**config.mk**
```make
export PLATFORM = ihp-sg13g2
export DESIGN_NAME = multicycle_controller
export DESIGN_NICKNAME = d
export VERILOG_FILES = /design/src/rtl/riscv_pkg.sv /design/src/rtl/alu_decoder.sv /design/src/rtl/multicycle_controller.sv
export SDC_FILE = /design/constraint.sdc
export NUM_CORES = 1
export LEC_CHECK = 0
export BUFFER_PORTS_ARGS = -buffer_cell sg13g2_buf_4
export CORE_UTILIZATION = 53
export DETAILED_ROUTE_END_ITERATION = 12
export HOLD_SLACK_MARGIN = 0.06
export PLACE_DENSITY = 0.84
export SYNTH_ARGS = -nofsm -noshare
export SYNTH_HDL_FRONTEND = slang
export SYNTH_SLANG_ARGS = --single-unit
```
**constraint.sdc**
```tcl
create_clock -name clk -period 2.15 [get_ports clk]
set_clock_uncertainty 0.15 [all_clocks]
set_input_delay 0.5375 -clock clk [delete_from_list [all_inputs] [get_ports clk]]
set_output_delay 0.5375 -clock clk [all_outputs]
set_load 0.02 [all_outputs]
```
**src/rtl/riscv_pkg.sv**
```systemverilog
// Shared definitions for the multicycle RISC-V control path:
// opcodes, ALU function codes, datapath mux encodings, the controller
// state enum and the opcode-to-immediate-type helper.
package riscv_pkg;

  // Opcodes
  localparam logic [6:0] OP_LOAD   = 7'b0000011;
  localparam logic [6:0] OP_STORE  = 7'b0100011;
  localparam logic [6:0] OP_RTYPE  = 7'b0110011;
  localparam logic [6:0] OP_ITYPE  = 7'b0010011;
  localparam logic [6:0] OP_BRANCH = 7'b1100011;
  localparam logic [6:0] OP_JAL    = 7'b1101111;
  localparam logic [6:0] OP_JALR   = 7'b1100111;
  localparam logic [6:0] OP_LUI    = 7'b0110111;

  // ALUControl codes
  localparam logic [2:0] ALU_ADD   = 3'b000;
  localparam logic [2:0] ALU_SUB   = 3'b001;
  localparam logic [2:0] ALU_AND   = 3'b010;
  localparam logic [2:0] ALU_OR    = 3'b011;
  localparam logic [2:0] ALU_PASSB = 3'b100;
  localparam logic [2:0] ALU_SLT   = 3'b101;
  localparam logic [2:0] ALU_SLTU  = 3'b110;
  localparam logic [2:0] ALU_XOR   = 3'b111;

  // aluOp requests from the FSM to the ALU decoder
  localparam logic [1:0] ALUOP_ADD   = 2'b00;
  localparam logic [1:0] ALUOP_SUB   = 2'b01;
  localparam logic [1:0] ALUOP_FUNCT = 2'b10;
  localparam logic [1:0] ALUOP_PASSB = 2'b11;

  // ResultSrc
  localparam logic [1:0] RES_ALUOUT    = 2'b00;
  localparam logic [1:0] RES_MDR       = 2'b01;
  localparam logic [1:0] RES_ALURESULT = 2'b10;

  // ALUSrcA
  localparam logic [1:0] SRCA_PC    = 2'b00;
  localparam logic [1:0] SRCA_OLDPC = 2'b01;
  localparam logic [1:0] SRCA_RS1   = 2'b10;

  // ALUSrcB
  localparam logic [1:0] SRCB_RS2  = 2'b00;
  localparam logic [1:0] SRCB_IMM  = 2'b01;
  localparam logic [1:0] SRCB_FOUR = 2'b10;

  // ImmSrc
  localparam logic [2:0] IMM_I = 3'b000;
  localparam logic [2:0] IMM_S = 3'b001;
  localparam logic [2:0] IMM_B = 3'b010;
  localparam logic [2:0] IMM_J = 3'b011;
  localparam logic [2:0] IMM_U = 3'b100;

  // Branch func3
  localparam logic [2:0] F3_BEQ = 3'b000;
  localparam logic [2:0] F3_BNE = 3'b001;
  localparam logic [2:0] F3_BLT = 3'b100;
  localparam logic [2:0] F3_BGE = 3'b101;

  typedef enum logic [3:0] {
    S_START, S_FETCH, S_DECODE, S_MEMADR, S_MEMREAD, S_MEMWB, S_MEMWRITE,
    S_EXECR, S_EXECI, S_ALUWB, S_BRANCH, S_JAL, S_JALR, S_JALRLINK,
    S_LUI, S_HALT
  } state_e;

  function automatic logic [2:0] imm_src_of(input logic [6:0] opc);
    case (opc)
      OP_STORE:  return IMM_S;
      OP_BRANCH: return IMM_B;
      OP_JAL:    return IMM_J;
      OP_LUI:    return IMM_U;
      default:   return IMM_I;
    endcase
  endfunction

endpackage

```
**src/rtl/alu_decoder.sv**
```systemverilog
// ALU function decoder.
// Ports:
//   aluOp      in  2  00 add, 01 sub, 10 decode func3/func7, 11 pass B
//   op         in  7  opcode (sub only exists for R-type)
//   func3      in  3  instruction func3
//   func7      in  7  instruction func7
//   ALUControl out 3  ALU function code
module alu_decoder
  import riscv_pkg::*;
(
  input  logic [1:0] aluOp,
  input  logic [6:0] op,
  input  logic [2:0] func3,
  input  logic [6:0] func7,
  output logic [2:0] ALUControl
);

  always_comb begin
    ALUControl = ALU_ADD;
    case (aluOp)
      ALUOP_ADD:   ALUControl = ALU_ADD;
      ALUOP_SUB:   ALUControl = ALU_SUB;
      ALUOP_PASSB: ALUControl = ALU_PASSB;
      default: begin
        case (func3)
          // func7 only selects sub for register-register ops; addi ignores it
          3'b000:  ALUControl = (op == OP_RTYPE && func7 == 7'b0100000) ? ALU_SUB : ALU_ADD;
          3'b111:  ALUControl = ALU_AND;
          3'b110:  ALUControl = ALU_OR;
          3'b100:  ALUControl = ALU_XOR;
          3'b010:  ALUControl = ALU_SLT;
          3'b011:  ALUControl = ALU_SLTU;
          default: ALUControl = ALU_ADD;
        endcase
      end
    endcase
  end

endmodule

```
**src/rtl/multicycle_controller.sv**
```systemverilog
// Moore sequencing FSM for the multicycle RISC-V datapath, plus a
// retired-instruction counter.
// Ports:
//   clk, rst (async active-low)
//   op/func3/func7  registered instruction fields; Zero/Neg ALU flags
//   PCWrite, AdrSrc, MemWrite, IRWrite, RegWrite, ResultSrc, ALUSrcA,
//   ALUSrcB, ImmSrc, ALUControl  datapath controls
//   done         halted on an unsupported opcode
//   instr_count  retired instructions, wraps modulo 2^CNT_W
module multicycle_controller
  import riscv_pkg::*;
#(
  parameter int unsigned CNT_W = 32
)(
  input  logic             clk,
  input  logic             rst,
  input  logic [6:0]       op,
  input  logic [2:0]       func3,
  input  logic [6:0]       func7,
  input  logic             Zero,
  input  logic             Neg,
  output logic             PCWrite,
  output logic             AdrSrc,
  output logic             MemWrite,
  output logic             IRWrite,
  output logic             RegWrite,
  output logic [1:0]       ResultSrc,
  output logic [1:0]       ALUSrcA,
  output logic [1:0]       ALUSrcB,
  output logic [2:0]       ImmSrc,
  output logic [2:0]       ALUControl,
  output logic             done,
  output logic [CNT_W-1:0] instr_count
);

  state_e           state_q, state_d;
  logic [CNT_W-1:0] cnt_q, cnt_d;
  logic [1:0]       alu_op;
  logic             retire;

  alu_decoder u_alu_decoder (
    .aluOp      (alu_op),
    .op         (op),
    .func3      (func3),
    .func7      (func7),
    .ALUControl (ALUControl)
  );

  always_comb begin
    state_d   = state_q;
    PCWrite   = 1'b0;
    AdrSrc    = 1'b0;
    MemWrite  = 1'b0;
    IRWrite   = 1'b0;
    RegWrite  = 1'b0;
    ResultSrc = RES_ALUOUT;
    ALUSrcA   = SRCA_PC;
    ALUSrcB   = SRCB_RS2;
    ImmSrc    = imm_src_of(op);
    alu_op    = ALUOP_ADD;
    done      = 1'b0;
    retire    = 1'b0;
    case (state_q)
      S_START: begin
        ImmSrc  = IMM_I;
        state_d = S_FETCH;
      end
      S_FETCH: begin
        IRWrite   = 1'b1;
        PCWrite   = 1'b1;
        ALUSrcA   = SRCA_PC;
        ALUSrcB   = SRCB_FOUR;
        ResultSrc = RES_ALURESULT;
        state_d   = S_DECODE;
      end
      S_DECODE: begin
        // branch/jal target precomputed into ALUOut
        ALUSrcA = SRCA_OLDPC;
        ALUSrcB = SRCB_IMM;
        case (op)
          OP_LOAD, OP_STORE: state_d = S_MEMADR;
          OP_RTYPE:          state_d = S_EXECR;
          OP_ITYPE:          state_d = S_EXECI;
          OP_BRANCH:         state_d = S_BRANCH;
          OP_JAL:            state_d = S_JAL;
          OP_JALR:           state_d = S_JALR;
          OP_LUI:            state_d = S_LUI;
          default:           state_d = S_HALT;
        endcase
      end
      S_MEMADR: begin
        ALUSrcA = SRCA_RS1;
        ALUSrcB = SRCB_IMM;
        state_d = (op == OP_STORE) ? S_MEMWRITE : S_MEMREAD;
      end
      S_MEMREAD: begin
        AdrSrc    = 1'b1;
        ResultSrc = RES_ALUOUT;
        state_d   = S_MEMWB;
      end
      S_MEMWB: begin
        ResultSrc = RES_MDR;
        RegWrite  = 1'b1;
        retire    = 1'b1;
        state_d   = S_FETCH;
      end
      S_MEMWRITE: begin
        AdrSrc   = 1'b1;
        MemWrite = 1'b1;
        retire   = 1'b1;
        state_d  = S_FETCH;
      end
      S_EXECR: begin
        ALUSrcA = SRCA_RS1;
        ALUSrcB = SRCB_RS2;
        alu_op  = ALUOP_FUNCT;
        state_d = S_ALUWB;
      end
      S_EXECI: begin
        ALUSrcA = SRCA_RS1;
        ALUSrcB = SRCB_IMM;
        alu_op  = ALUOP_FUNCT;
        state_d = S_ALUWB;
      end
      S_ALUWB: begin
        ResultSrc = RES_ALUOUT;
        RegWrite  = 1'b1;
        retire    = 1'b1;
        state_d   = S_FETCH;
      end
      S_BRANCH: begin
        ALUSrcA   = SRCA_RS1;
        ALUSrcB   = SRCB_RS2;
        alu_op    = ALUOP_SUB;
        ResultSrc = RES_ALUOUT;
        PCWrite   = (func3 == F3_BEQ &&  Zero) || (func3 == F3_BNE && !Zero) ||
                    (func3 == F3_BLT &&  Neg)  || (func3 == F3_BGE && !Neg);
        retire    = 1'b1;
        state_d   = S_FETCH;
      end
      S_JAL: begin
        // jumps to the DECODE-computed target while ALU makes the link value
        ALUSrcA   = SRCA_OLDPC;
        ALUSrcB   = SRCB_FOUR;
        ResultSrc = RES_ALUOUT;
        PCWrite   = 1'b1;
        state_d   = S_ALUWB;
      end
      S_JALR: begin
        ALUSrcA   = SRCA_RS1;
        ALUSrcB   = SRCB_IMM;
        ResultSrc = RES_ALURESULT;
        PCWrite   = 1'b1;
        state_d   = S_JALRLINK;
      end
      S_JALRLINK: begin
        ALUSrcA   = SRCA_OLDPC;
        ALUSrcB   = SRCB_FOUR;
        ResultSrc = RES_ALURESULT;
        RegWrite  = 1'b1;
        retire    = 1'b1;
        state_d   = S_FETCH;
      end
      S_LUI: begin
        ImmSrc  = IMM_U;
        ALUSrcB = SRCB_IMM;
        alu_op  = ALUOP_PASSB;
        state_d = S_ALUWB;
      end
      S_HALT: begin
        ImmSrc = IMM_I;
        done   = 1'b1;
      end
    endcase
  end

  assign cnt_d       = retire ? cnt_q + CNT_W'(1) : cnt_q;
  assign instr_count = cnt_q;

  always_ff @(posedge clk or negedge rst) begin
    if (!rst) begin
      state_q <= S_START;
      cnt_q   <= '0;
    end else begin
      state_q <= state_d;
      cnt_q   <= cnt_d;
    end
  end

endmodule

```
==> results of run 1 <==
## cell usage in the layout (no fill, tap or decap)
cell / count
a21o_1: 1
a21oi_1: 7
a221oi_1: 2
a22oi_1: 7
and2_1: 5
and3_1: 3
and4_1: 7
buf_1: 19
buf_4: 79
dfrbpq_1: 36
inv_1: 15
mux2_1: 1
nand2_1: 23
nand2b_1: 7
nand3_1: 19
nand3b_1: 2
nand4_1: 10
nor2_1: 21
nor2_2: 1
nor2b_1: 3
nor3_1: 8
nor4_1: 4
nor4_2: 1
o21ai_1: 15
or2_1: 1
or3_1: 1
or4_1: 2
xnor2_1: 28
xor2_1: 6
## sequential cells by signal, indices dropped and copies added (netlist names)
| name | count |
|---|---|
| state_q | 4 |
| instr_count | 32 |
## path summary, 6_finish.rpt
| kind | end | slack [ns] | cells past startpoint |
|---|---|---|---|
| hold reg to reg | instr_count[31]$_DFFE_PN0P_ | 0.14 | 1 |
| min in group asynchronous | instr_count[21]$_DFFE_PN0P_ | 0.39 | 1 |
| max in group asynchronous | state_q[1]$_DFFE_PN0P_ | 1.05 | 3 |
| setup reg to reg | instr_count[17]$_DFFE_PN0P_ | 0.59 | 6 |
| hold / removal | instr_count[31]$_DFFE_PN0P_ | 0.14 | 1 |
| setup / recovery | ALUControl[0] | 0.14 | 7 |
## metal layers
| layer | vias up | track usage (%) | wire length (um) |
|---|---|---|---|
| Metal1 | 1053 | - | - |
| Metal2 | 874 | 19.2 | 4060 |
| Metal3 | 22 | 12.3 | 3580 |
| Metal4 | 0 | 0 | 75 |
| Metal5 | - | 0 | 0 |
## power by group through the flow
stage                     Clock (uW)  Sequential [uW]  Combinational [uW]
after floorplan                    0             1120                 405
after global routing             343             1120                 829
after detailed placement           0             1120                 755
after global placement             0             1110                 749
after CTS                        313             1110                 759
final                            302             1110                 761
## cells by family (layout without fill, tap and decap cells)
family | count (synthesis) | after routing
AOI/OAI and AO/OA | 32 | 32
xor gates and xnor gates | 34 | 34
buffers and inverters | 22 | 113
DFF | 36 | 36
muxes | 1 | 1
and+or+nand+nor | 118 | 118
## through the flow
step	power, uW	util [%]	hold WS, ns	setup WS, ns	cells
finish	2170	71.6	0.141	0.137	334
global route	2290	71.6	0.157	0.0715	334
CTS	2180	71.4	0.148	0.112	334
detailed placement	1870	69.3	0.137	0.115	321
global placement	1860	69.3	0.130	0.149	321
floorplan	1530	-	0.170	0.188	243
## layout make-up
cell class / instances / share of cell area [%]
clock buffers: 9 / 2.58
clock inverters: 4 / 0.430
inverters: 11 / 1.18
multi-input cells: 185 / 38.1
flip-flops and latches: 36 / 34.9
repair buffers: 89 / 22.8
==> results.tsv, run 1 <==
stage	metric	value	unit
finish	Antenna diodes	0	
synth	mux contribution to synthesized area	0.468	%
finish	layout cell share with drive strength beyond 1	24.3	%
run_status	status	complete, no violations	
synth	Synth Flop Type	dfrbpq_1	
setup_path	kind of cell adding the most delay to the critical path	simple AND/OR/NAND/NOR gates	
clock_network	clk sink count	36	
finish	Layout area overhead	30.4	%
power_and_ir_drop	Max IR drop VDD	0.00389	V
power_and_ir_drop	LEAKAGE	0.160	uW
synth	Yosys cell types	29	
job	MaxCap Viol Count	0	
floorplan	core outline area	7070	um^2
synth	post-synthesis xor/xnor area fraction	12.7	%
drt	WL final	7720	um
timing	Final setup viols	0	
finish	Design Area, Final	5060	um^2
timing	final cycle utilization of the critical path	93.6	%
setup_path	Max FO, Critical Path	6	
synth	synth cell count leaders	dfrbpq_1, xnor2_1, nand2_1, nor2_1, nand3_1	
timing	fmax	497	MHz
clock_network	number of setup buffers added after CTS	0	
floorplan	Ports	71	
floorplan	die area	14500	um^2
timing	Worst slew margin	87.3	%
clock_network	clock slew at reported path FFs	0.04	ns
drt	initial DRC count	123	
synth	Syn Nets	264	
global_routing	initial antenna violation count	0	
synth	synthesized flop and latch total	36	
synth	most common cell in the netlist	dfrbpq_1	
timing	Tmin final	2.01	ns
clock_network	CTS root buffer	buf_4	
setup_path	Crit Reg-Reg Startpoint	state_q[1]$_DFFE_PN0P_	
global_routing	total grt overflow	0	
setup_path	WP data required	1.46	ns
power_and_ir_drop	Sw Ratio	29.6	%
placement	placed cell areas	4890	um^2
synth	simple-gate portion of the synthesized area	28.0	%
drt	WL/cell	23.1	um
synth	Avg Cell Area, Syn	16.0	um^2
synth	Mapped Cells	243	
drt	DRC Markers	0	
clock_network	CTS Hold Bufs	0	
synth	register area share after synthesis	45.4	%
synth	largest area contributor in the netlist	dfrbpq_1	
setup_path	WP buf/inv	2	
finish	Multi-input gate area	1930	um^2
drt	Via-to-Cell Ratio	5.84	
synth	synth warn	1	
power_and_ir_drop	Clock power frac	13.9	%
placement	Placer Congestion	0.552	
floorplan	Die Width	121	um
finish	# fillers	349	
setup_path	Crit Path Category	input port to output port	
floorplan	Starting Density	54.9	%
synth	largest family of logic cells by synthesized area	simple AND/OR/NAND/NOR gates	
global_routing	global-route wire length before repair	12600	um
global_routing	gr usage total	7.68	%
timing	Final Hold Vio Count	0	
timing	Setup TNS	0	ns
clock_network	CTS tree	done	
placement	PortBufs	70	
power_and_ir_drop	PD cells	429	nW/um^2
clock_network	CTS buffer count	9	
clock_network	post-cts sizing count	0	
drt	drt pass-1 iters	4	
placement	Post-DP HPWL	6380	um
setup_path	CP Launch Point	op[0]	
power_and_ir_drop	sequential power share	51.0	%
synth	leading cell types by total area after synthesis	dfrbpq_1, xnor2_1, nand3_1	
clock_network	clock latency on the worst-skew pair	0.21	ns
clock_network	Max clock buf depth	2	
setup_path	Setup crit end kind	output port	
clock_network	CTS HTree Levels	3	
drt	via count	1949	
synth	Syn Std Cell Area	3880	um^2
power_and_ir_drop	Power Internal	1530	uW
synth	top cell type's share of synthesized area	45.4	%
timing	slew of the pin with the lowest slew margin	0.320	ns
finish	Sequential Area	1760	um^2
floorplan	num tapcells	0	
synth	compound-gate portion of the synthesized area	8.18	%
global_routing	pin count of the biggest net entering global routing	9	
setup_path	CP max stage delay	0.21	ns
drt	Detail Route Antenna Nets	0	
setup_path	cell repeated most along the worst path	buf_4	
setup_path	Critical Path Slowest Stage Cell	or2_1	
setup_path	worst path arrival time	1.33	ns
power_and_ir_drop	NetSw	643	uW
timing	RSZ-0062 raised after global routing	no	
timing	max-fanout violation count	0	
hold_path	HP Start	instr_count[31]$_DFFE_PN0P_	
power_and_ir_drop	Comb power frac	35.1	%
timing	max-slew violations	0	
floorplan	Rows	22	
hold_path	worst hold path type	flop to flop	
global_routing	vias in the first global route	2002	
finish	# nets final	353	
setup_path	CP cell instances	buf_4, nand2_1, or2_1, nor3_1, o21ai_1, nand4_1, buf_4	
floorplan	Die Ht	121	um
setup_path	startpoint type of the worst setup path	input port	
No activity file was read; power rests on OpenSTA's default activity.
==> run 2, diff against run 1 <==
--- a/config.mk
+++ b/config.mk
@@ -10,6 +10,8 @@
 export DETAILED_ROUTE_END_ITERATION = 12
 export HOLD_SLACK_MARGIN = 0.06
 export PLACE_DENSITY = 0.84
+export RECOVER_POWER = 50
 export SYNTH_ARGS = -nofsm -noshare
 export SYNTH_HDL_FRONTEND = slang
 export SYNTH_SLANG_ARGS = --single-unit
+export TNS_END_PERCENT = 1
==> results.tsv, run 2 (same netlist as run 1, synthesis figures left out) <==
stage	metric	value	unit	change
floorplan	Rows	22		unchanged
clock_network	clock latency on the worst-skew pair	0.21	ns	about the same
global_routing	global-route wire length before repair	12600	um	unchanged
setup_path	RR Endpoint	instr_count[17]$_DFFE_PN0P_		unchanged
drt	Via-to-Cell Ratio	5.81		was 5.84
setup_path	Reg2Reg Depth	6		unchanged
timing	slew of the pin with the lowest slew margin	0.319	ns	was 0.320 ns
drt	DRC Markers	0		unchanged
timing	max-slew violations	0		unchanged
drt	drt pass-1 iters	4		unchanged
drt	via count	1942		was 1,949
setup_path	kind of cell adding the most delay to the critical path	simple AND/OR/NAND/NOR gates		unchanged
finish	Largest register FFs	32		unchanged
setup_path	cell repeated most along the worst path	buf_4		unchanged
setup_path	WP depth	6		was 7
timing	Tmin final	2.02	ns	was 2.01 ns
setup_path	Critical Path Slowest Stage Cell	or2_1		unchanged
drt	WL/cell	23.1	um	about the same
setup_path	WP data required	1.46	ns	about the same
clock_network	Max clock buf depth	2		unchanged
floorplan	Ports	71		unchanged
placement	placed instance count	321		unchanged
finish	layout cell share with drive strength beyond 1	17.1	%	was 24.3%
placement	PortBufs	70		unchanged
hold_path	Min-Delay Endpoint	instr_count[31]$_DFFE_PN0P_		unchanged
timing	RSZ-0062 raised after global routing	no		unchanged
finish	most common cell after layout, fill and taps aside	buf_4		unchanged
timing	max-fanout violation count	0		unchanged
setup_path	Crit Reg-Reg Startpoint	state_q[1]$_DFFE_PN0P_		unchanged
power_and_ir_drop	PD cells	442	nW/um^2	was 429 nW/um^2
global_routing	initial antenna violation count	0		unchanged
setup_path	startpoint type of the worst setup path	input port		unchanged
run_status	status	complete, no violations		unchanged
drt	WL final	7700	um	was 7720 um
setup_path	CP cell instances	buf_4, nand2_1, or2_1, or4_1, nand4_1, buf_4		was buf_4, nand2_1, or2_1, nor3_1, o21ai_1, nand4_1, buf_4
timing	final cycle utilization of the critical path	93.8	%	was 93.6%
floorplan	num tapcells	0		unchanged
clock_network	CTS buffer count	9		unchanged
setup_path	worst path arrival time	1.33	ns	about the same
clock_network	CTS HTree Levels	3		unchanged
finish	commonest cells after routing, fill and taps aside	buf_4, buf_1, dfrbpq_1		was buf_4, dfrbpq_1, xnor2_1
timing	Final Hold Vio Count	0		unchanged
hold_path	worst hold path type	flop to flop		unchanged
finish	# fillers	367		was 349
setup_path	WP buf/inv	2		unchanged
job	MaxCap Viol Count	0		unchanged
finish	Final Instance Count excl. Fillers	334		unchanged
timing	Worst slew margin	87.3	%	about the same
clock_network	CTS root buffer	buf_4		unchanged
global_routing	gr usage total	7.68	%	unchanged
global_routing	total grt overflow	0		unchanged
clock_network	CTS tree	done		unchanged
floorplan	Die Ht	121	um	unchanged
power_and_ir_drop	Max IR drop VDD	0.00390	V	was 0.00389 V
floorplan	Die Width	121	um	unchanged
clock_network	clk sink count	36		unchanged
drt	initial DRC count	144		was 123
global_routing	pin count of the biggest net entering global routing	9		unchanged
floorplan	die area	14500	um^2	unchanged
timing	Final setup viols	0		unchanged
setup_path	Max FO, Critical Path	6		unchanged
clock_network	clock slew at reported path FFs	0.04	ns	about the same
global_routing	vias in the first global route	2002		unchanged
finish	Layout area overhead	25.9	%	was 30.4%
finish	# nets final	353		unchanged
timing	Setup TNS	0	ns	unchanged
timing	fmax	496	MHz	was 497 MHz
drt	Detail Route Antenna Nets	0		unchanged
placement	Placer Congestion	0.552		unchanged
hold_path	HP Start	instr_count[31]$_DFFE_PN0P_		unchanged
finish	Layout Utilization	69.2	%	was 71.6%
floorplan	Starting Density	54.9	%	unchanged
placement	Post-DP HPWL	6380	um	unchanged
finish	Antenna diodes	0		unchanged
power_and_ir_drop	LEAKAGE	0.164	uW	was 0.160 uW
hold_path	WHS Path Cells	1		unchanged
power_and_ir_drop	Tot Pwr	2160	uW	was 2170 uW
setup_path	r2r setup slk	0.58	ns	was 0.59 ns
floorplan	core outline area	7070	um^2	unchanged
setup_path	Crit Path Category	input port to output port		unchanged
clock_network	number of setup buffers added after CTS	0		unchanged
setup_path	CP max stage delay	0.21	ns	about the same
setup_path	Setup crit end kind	output port		unchanged
## run 2: cell types whose count changed in the layout (fill, tap and decap cells not counted)
cell / delta
buf_1: +24
buf_4: -24
## run 2: worst max-delay path by stage
| stage | startpoint | endpoint | slack (ns) |
|---|---|---|---|
| floorplan | op[2] | ALUControl[0] | 0.19 |
| global placement | op[0] | ImmSrc[2] | 0.15 |
| detailed placement | op[0] | ImmSrc[2] | 0.12 |
| CTS | op[0] | ImmSrc[2] | 0.11 |
| global route | state_q[0]$_DFFE_PN0P_ | ALUControl[0] | 0.07 |
| finish | op[0] | ALUControl[0] | 0.13 |
## run 2: final cells by class
| cell class | count | area (um^2) | share of cell area (%) |
|---|---|---|---|
| clock buffers | 9 | 131 | 2.67 |
| clock inverters | 4 | 21.8 | 0.446 |
| inverters | 11 | 59.9 | 1.23 |
| multi-input cells | 185 | 1930 | 39.5 |
| flip-flops and latches | 36 | 1760 | 36.1 |
| repair buffers | 89 | 980 | 20.1 |
## run 2: report_power, final
part	internal (uW)	total [uW]	switching, uW
sequential	1030	1110	73.3
combinational	324	751	427
clock	159	302	143
total	1510	2160	644
## run 2: worst reg2reg max path, stage delays in order, from the launching register on
cell	delay, ns
dfrbpq_1	0.23
buf_1	0.16
a221oi_1	0.20
and4_1	0.25
buf_1	0.18
nand4_1	0.17
xnor2_1	0.12
## run 2: through the flow
| step | hold slack, ns | setup slack (ns) | area [um^2] |
|---|---|---|---|
| after floorplan | 0.170 | 0.188 | 3880 |
| after global placement | 0.130 | 0.149 | 4890 |
| after detailed placement | 0.137 | 0.115 | 4890 |
| after CTS | 0.148 | 0.112 | 5050 |
| after global routing | 0.152 | 0.0715 | 4890 |
| final | 0.135 | 0.134 | 4890 |
## run 2: per-layer routing
layer / vias up / share of wire (%) / wire [um] / GRT usage, %
Metal1: 1053 / - / - / -
Metal2: 861 / 53 / 4080 / 19.2
Metal3: 26 / 46 / 3540 / 12.3
Metal4: 2 / 1.1 / 82 / 0
Metal5: - / 0.065 / 5 / 0
## run 2: repair_timing
| item | in CTS | in global routing |
|---|---|---|
| hold buffers | 0 | 0 |
| endpoints found under the setup margin | 0 | 2 |
| resized for setup | 0 | 2 |
==> run 3, diff against run 2 <==
--- a/config.mk
+++ b/config.mk
@@ -5,7 +5,7 @@
 export SDC_FILE = /design/constraint.sdc
 export NUM_CORES = 1
 export LEC_CHECK = 0
-export BUFFER_PORTS_ARGS = -buffer_cell sg13g2_buf_4
+export BUFFER_PORTS_ARGS = -buffer_cell sg13g2_buf_2
 export CORE_UTILIZATION = 53
 export DETAILED_ROUTE_END_ITERATION = 12
 export HOLD_SLACK_MARGIN = 0.06
==> results.tsv, run 3 (same netlist as run 1, synthesis figures left out) <==
stage	metric	value	unit	change
run_status	status	complete, no violations		unchanged
timing	Setup TNS	0	ns	unchanged
clock_network	clk sink count	36		unchanged
floorplan	num tapcells	0		unchanged
setup_path	Reg2Reg Depth	7		was 6
global_routing	global-route wire length before repair	12100	um	was 12,600 um
drt	Via-to-Cell Ratio	6.02		was 5.81
setup_path	worst path arrival time	1.32	ns	was 1.33 ns
floorplan	Die Width	121	um	unchanged
global_routing	vias in the first global route	1988		was 2,002
floorplan	Ports	71		unchanged
timing	Worst slew margin	87.7	%	was 87.3%
drt	DRC Markers	0		unchanged
finish	layout cell share with drive strength beyond 1	16.8	%	was 17.1%
finish	most common cell after layout, fill and taps aside	buf_2		was buf_4
timing	Final Hold Vio Count	0		unchanged
timing	slew of the pin with the lowest slew margin	0.309	ns	was 0.319 ns
job	MaxCap Viol Count	0		unchanged
clock_network	CTS root buffer	buf_4		unchanged
timing	Final setup viols	0		unchanged
setup_path	startpoint type of the worst setup path	input port		unchanged
finish	Layout area overhead	19.0	%	was 25.9%
drt	Detail Route Antenna Nets	0		unchanged
global_routing	gr usage total	7.45	%	was 7.68%
floorplan	Rows	22		unchanged
global_routing	initial antenna violation count	0		unchanged
clock_network	clock slew at reported path FFs	0.04	ns	about the same
power_and_ir_drop	PD cells	449	nW/um^2	was 442 nW/um^2
setup_path	Crit Reg-Reg Startpoint	state_q[1]$_DFFE_PN0P_		unchanged
clock_network	number of setup buffers added after CTS	0		unchanged
power_and_ir_drop	Tot Pwr	2070	uW	was 2160 uW
global_routing	pin count of the biggest net entering global routing	9		unchanged
floorplan	Starting Density	54.9	%	unchanged
finish	Layout Utilization	65.4	%	was 69.2%
finish	Multi-input gate area	1920	um^2	was 1930 um^2
finish	Largest register FFs	32		unchanged
drt	WL final	7580	um	was 7700 um
power_and_ir_drop	sequential power share	53.3	%	was 51.2%
floorplan	die area	14500	um^2	unchanged
power_and_ir_drop	Power Internal	1440	uW	was 1510 uW
timing	fmax	498	MHz	was 496 MHz
drt	via count	2005		was 1,942
clock_network	clock latency on the worst-skew pair	0.22	ns	was 0.21 ns
drt	WL/cell	22.8	um	was 23.1 um
placement	Placer Congestion	0.564		was 0.552
power_and_ir_drop	Max IR drop VDD	0.00548	V	was 0.00390 V
hold_path	worst hold path type	flop to flop		unchanged
timing	Tmin final	2.01	ns	was 2.02 ns
hold_path	Min-Delay Endpoint	instr_count[31]$_DFFE_PN0P_		unchanged
clock_network	CTS HTree Levels	3		unchanged
setup_path	RR Endpoint	instr_count[17]$_DFFE_PN0P_		unchanged
power_and_ir_drop	Sw Ratio	30.6	%	was 29.8%
timing	RSZ-0062 raised after global routing	no		unchanged
drt	drt pass-1 iters	4		unchanged
clock_network	CTS buffer count	9		unchanged
clock_network	CTS tree	done		unchanged
hold_path	HP Start	instr_count[31]$_DFFE_PN0P_		unchanged
placement	PortBufs	70		unchanged
finish	# fillers	368		was 367
global_routing	total grt overflow	0		unchanged
setup_path	Crit Path Category	input port to output port		unchanged
finish	commonest cells after routing, fill and taps aside	buf_2, buf_1, dfrbpq_1		was buf_4, buf_1, dfrbpq_1
floorplan	Die Ht	121	um	unchanged
finish	# nets final	352		was 353
power_and_ir_drop	Comb power frac	32.0	%	was 34.8%
power_and_ir_drop	LEAKAGE	0.177	uW	was 0.164 uW
power_and_ir_drop	Clock power frac	14.8	%	was 14.0%
finish	Antenna diodes	0		unchanged
power_and_ir_drop	NetSw	634	uW	was 644 uW
timing	final cycle utilization of the critical path	93.4	%	was 93.8%
clock_network	Max clock buf depth	2		unchanged
timing	max-fanout violation count	0		unchanged
drt	initial DRC count	121		was 144
setup_path	Setup crit end kind	output port		unchanged
setup_path	r2r setup slk	0.50	ns	was 0.58 ns
timing	max-slew violations	0		unchanged
finish	Sequential Area	1760	um^2	unchanged
hold_path	WHS Path Cells	1		unchanged
placement	Post-DP HPWL	6110	um	was 6380 um
setup_path	WP data required	1.46	ns	about the same
floorplan	core outline area	7070	um^2	unchanged
setup_path	Max FO, Critical Path	8		was 6
[run 3: metrics by stage]
| stage | cell area, um^2 | hold WS [ns] | setup WS, ns | cells |
|---|---|---|---|---|
| floorplan | 3880 | 0.170 | 0.188 | 243 |
| global placement | 4510 | 0.123 | 0.166 | 320 |
| detailed placement | 4510 | 0.124 | 0.142 | 320 |
| CTS | 4660 | 0.138 | 0.115 | 333 |
| global route | 4620 | 0.148 | 0.0441 | 333 |
| finish | 4620 | 0.132 | 0.141 | 333 |
[run 3: layout make-up]
class | instances | area share (%)
Clock inverter | 4 | 0.472
Multi-Input combinational cell | 185 | 41.6
Inverter | 11 | 1.30
Clock buffer | 9 | 2.83
Timing Repair Buffer | 88 | 15.6
Sequential cell | 36 | 38.2
[run 3: worst max-delay path: stages]
cell	delay (ns)
buf_2	0.06
buf_1	0.13
nor4_1	0.24
a21oi_1	0.11
nor3_1	0.11
buf_2	0.13
[run 3: routing by layer]
layer / part of all wire, % / up-vias / global-route usage (%) / wire [um]
Metal1: - / 1057 / - / -
Metal2: 51 / 893 / 18.8 / 3840
Metal4: 3.2 / 0 / 0 / 241
Metal3: 46 / 55 / 11.8 / 3500
Metal5: 0 / - / 0 / 0
[run 3: how the worst max path moves through the flow]
stage          slack [ns]  cells after the start       endpoint                   start
6_report             0.14                      6      ImmSrc[2]                   op[6]
2_1_floorplan        0.19                      6  ALUControl[0]                   op[2]
3_3_place_gp         0.17                      6  ALUControl[0]                   op[6]
4_1_cts              0.11                      6  ALUControl[0]  state_q[0]$_DFFE_PN0P_
5_1_grt              0.04                      7  ALUControl[0]                func3[0]
3_5_place_dp         0.14                      6      ImmSrc[2]                   op[3]
[run 3: power groups by stage]
stage          clock (uW)  combinational [uW]  sequential [uW]
2_1_floorplan           0                 405             1120
3_3_place_gp            0                 658             1110
3_5_place_dp            0                 667             1110
4_1_cts               313                 668             1100
5_1_grt               344                 731             1120
6_report              306                 663             1100
[run 3: what timing repair did]
| action | CTS | global route |
|---|---|---|
| resized for setup | 0 | 1 |
| endpoints found under the setup margin | 0 | 1 |
| hold buffers | 0 | 0 |
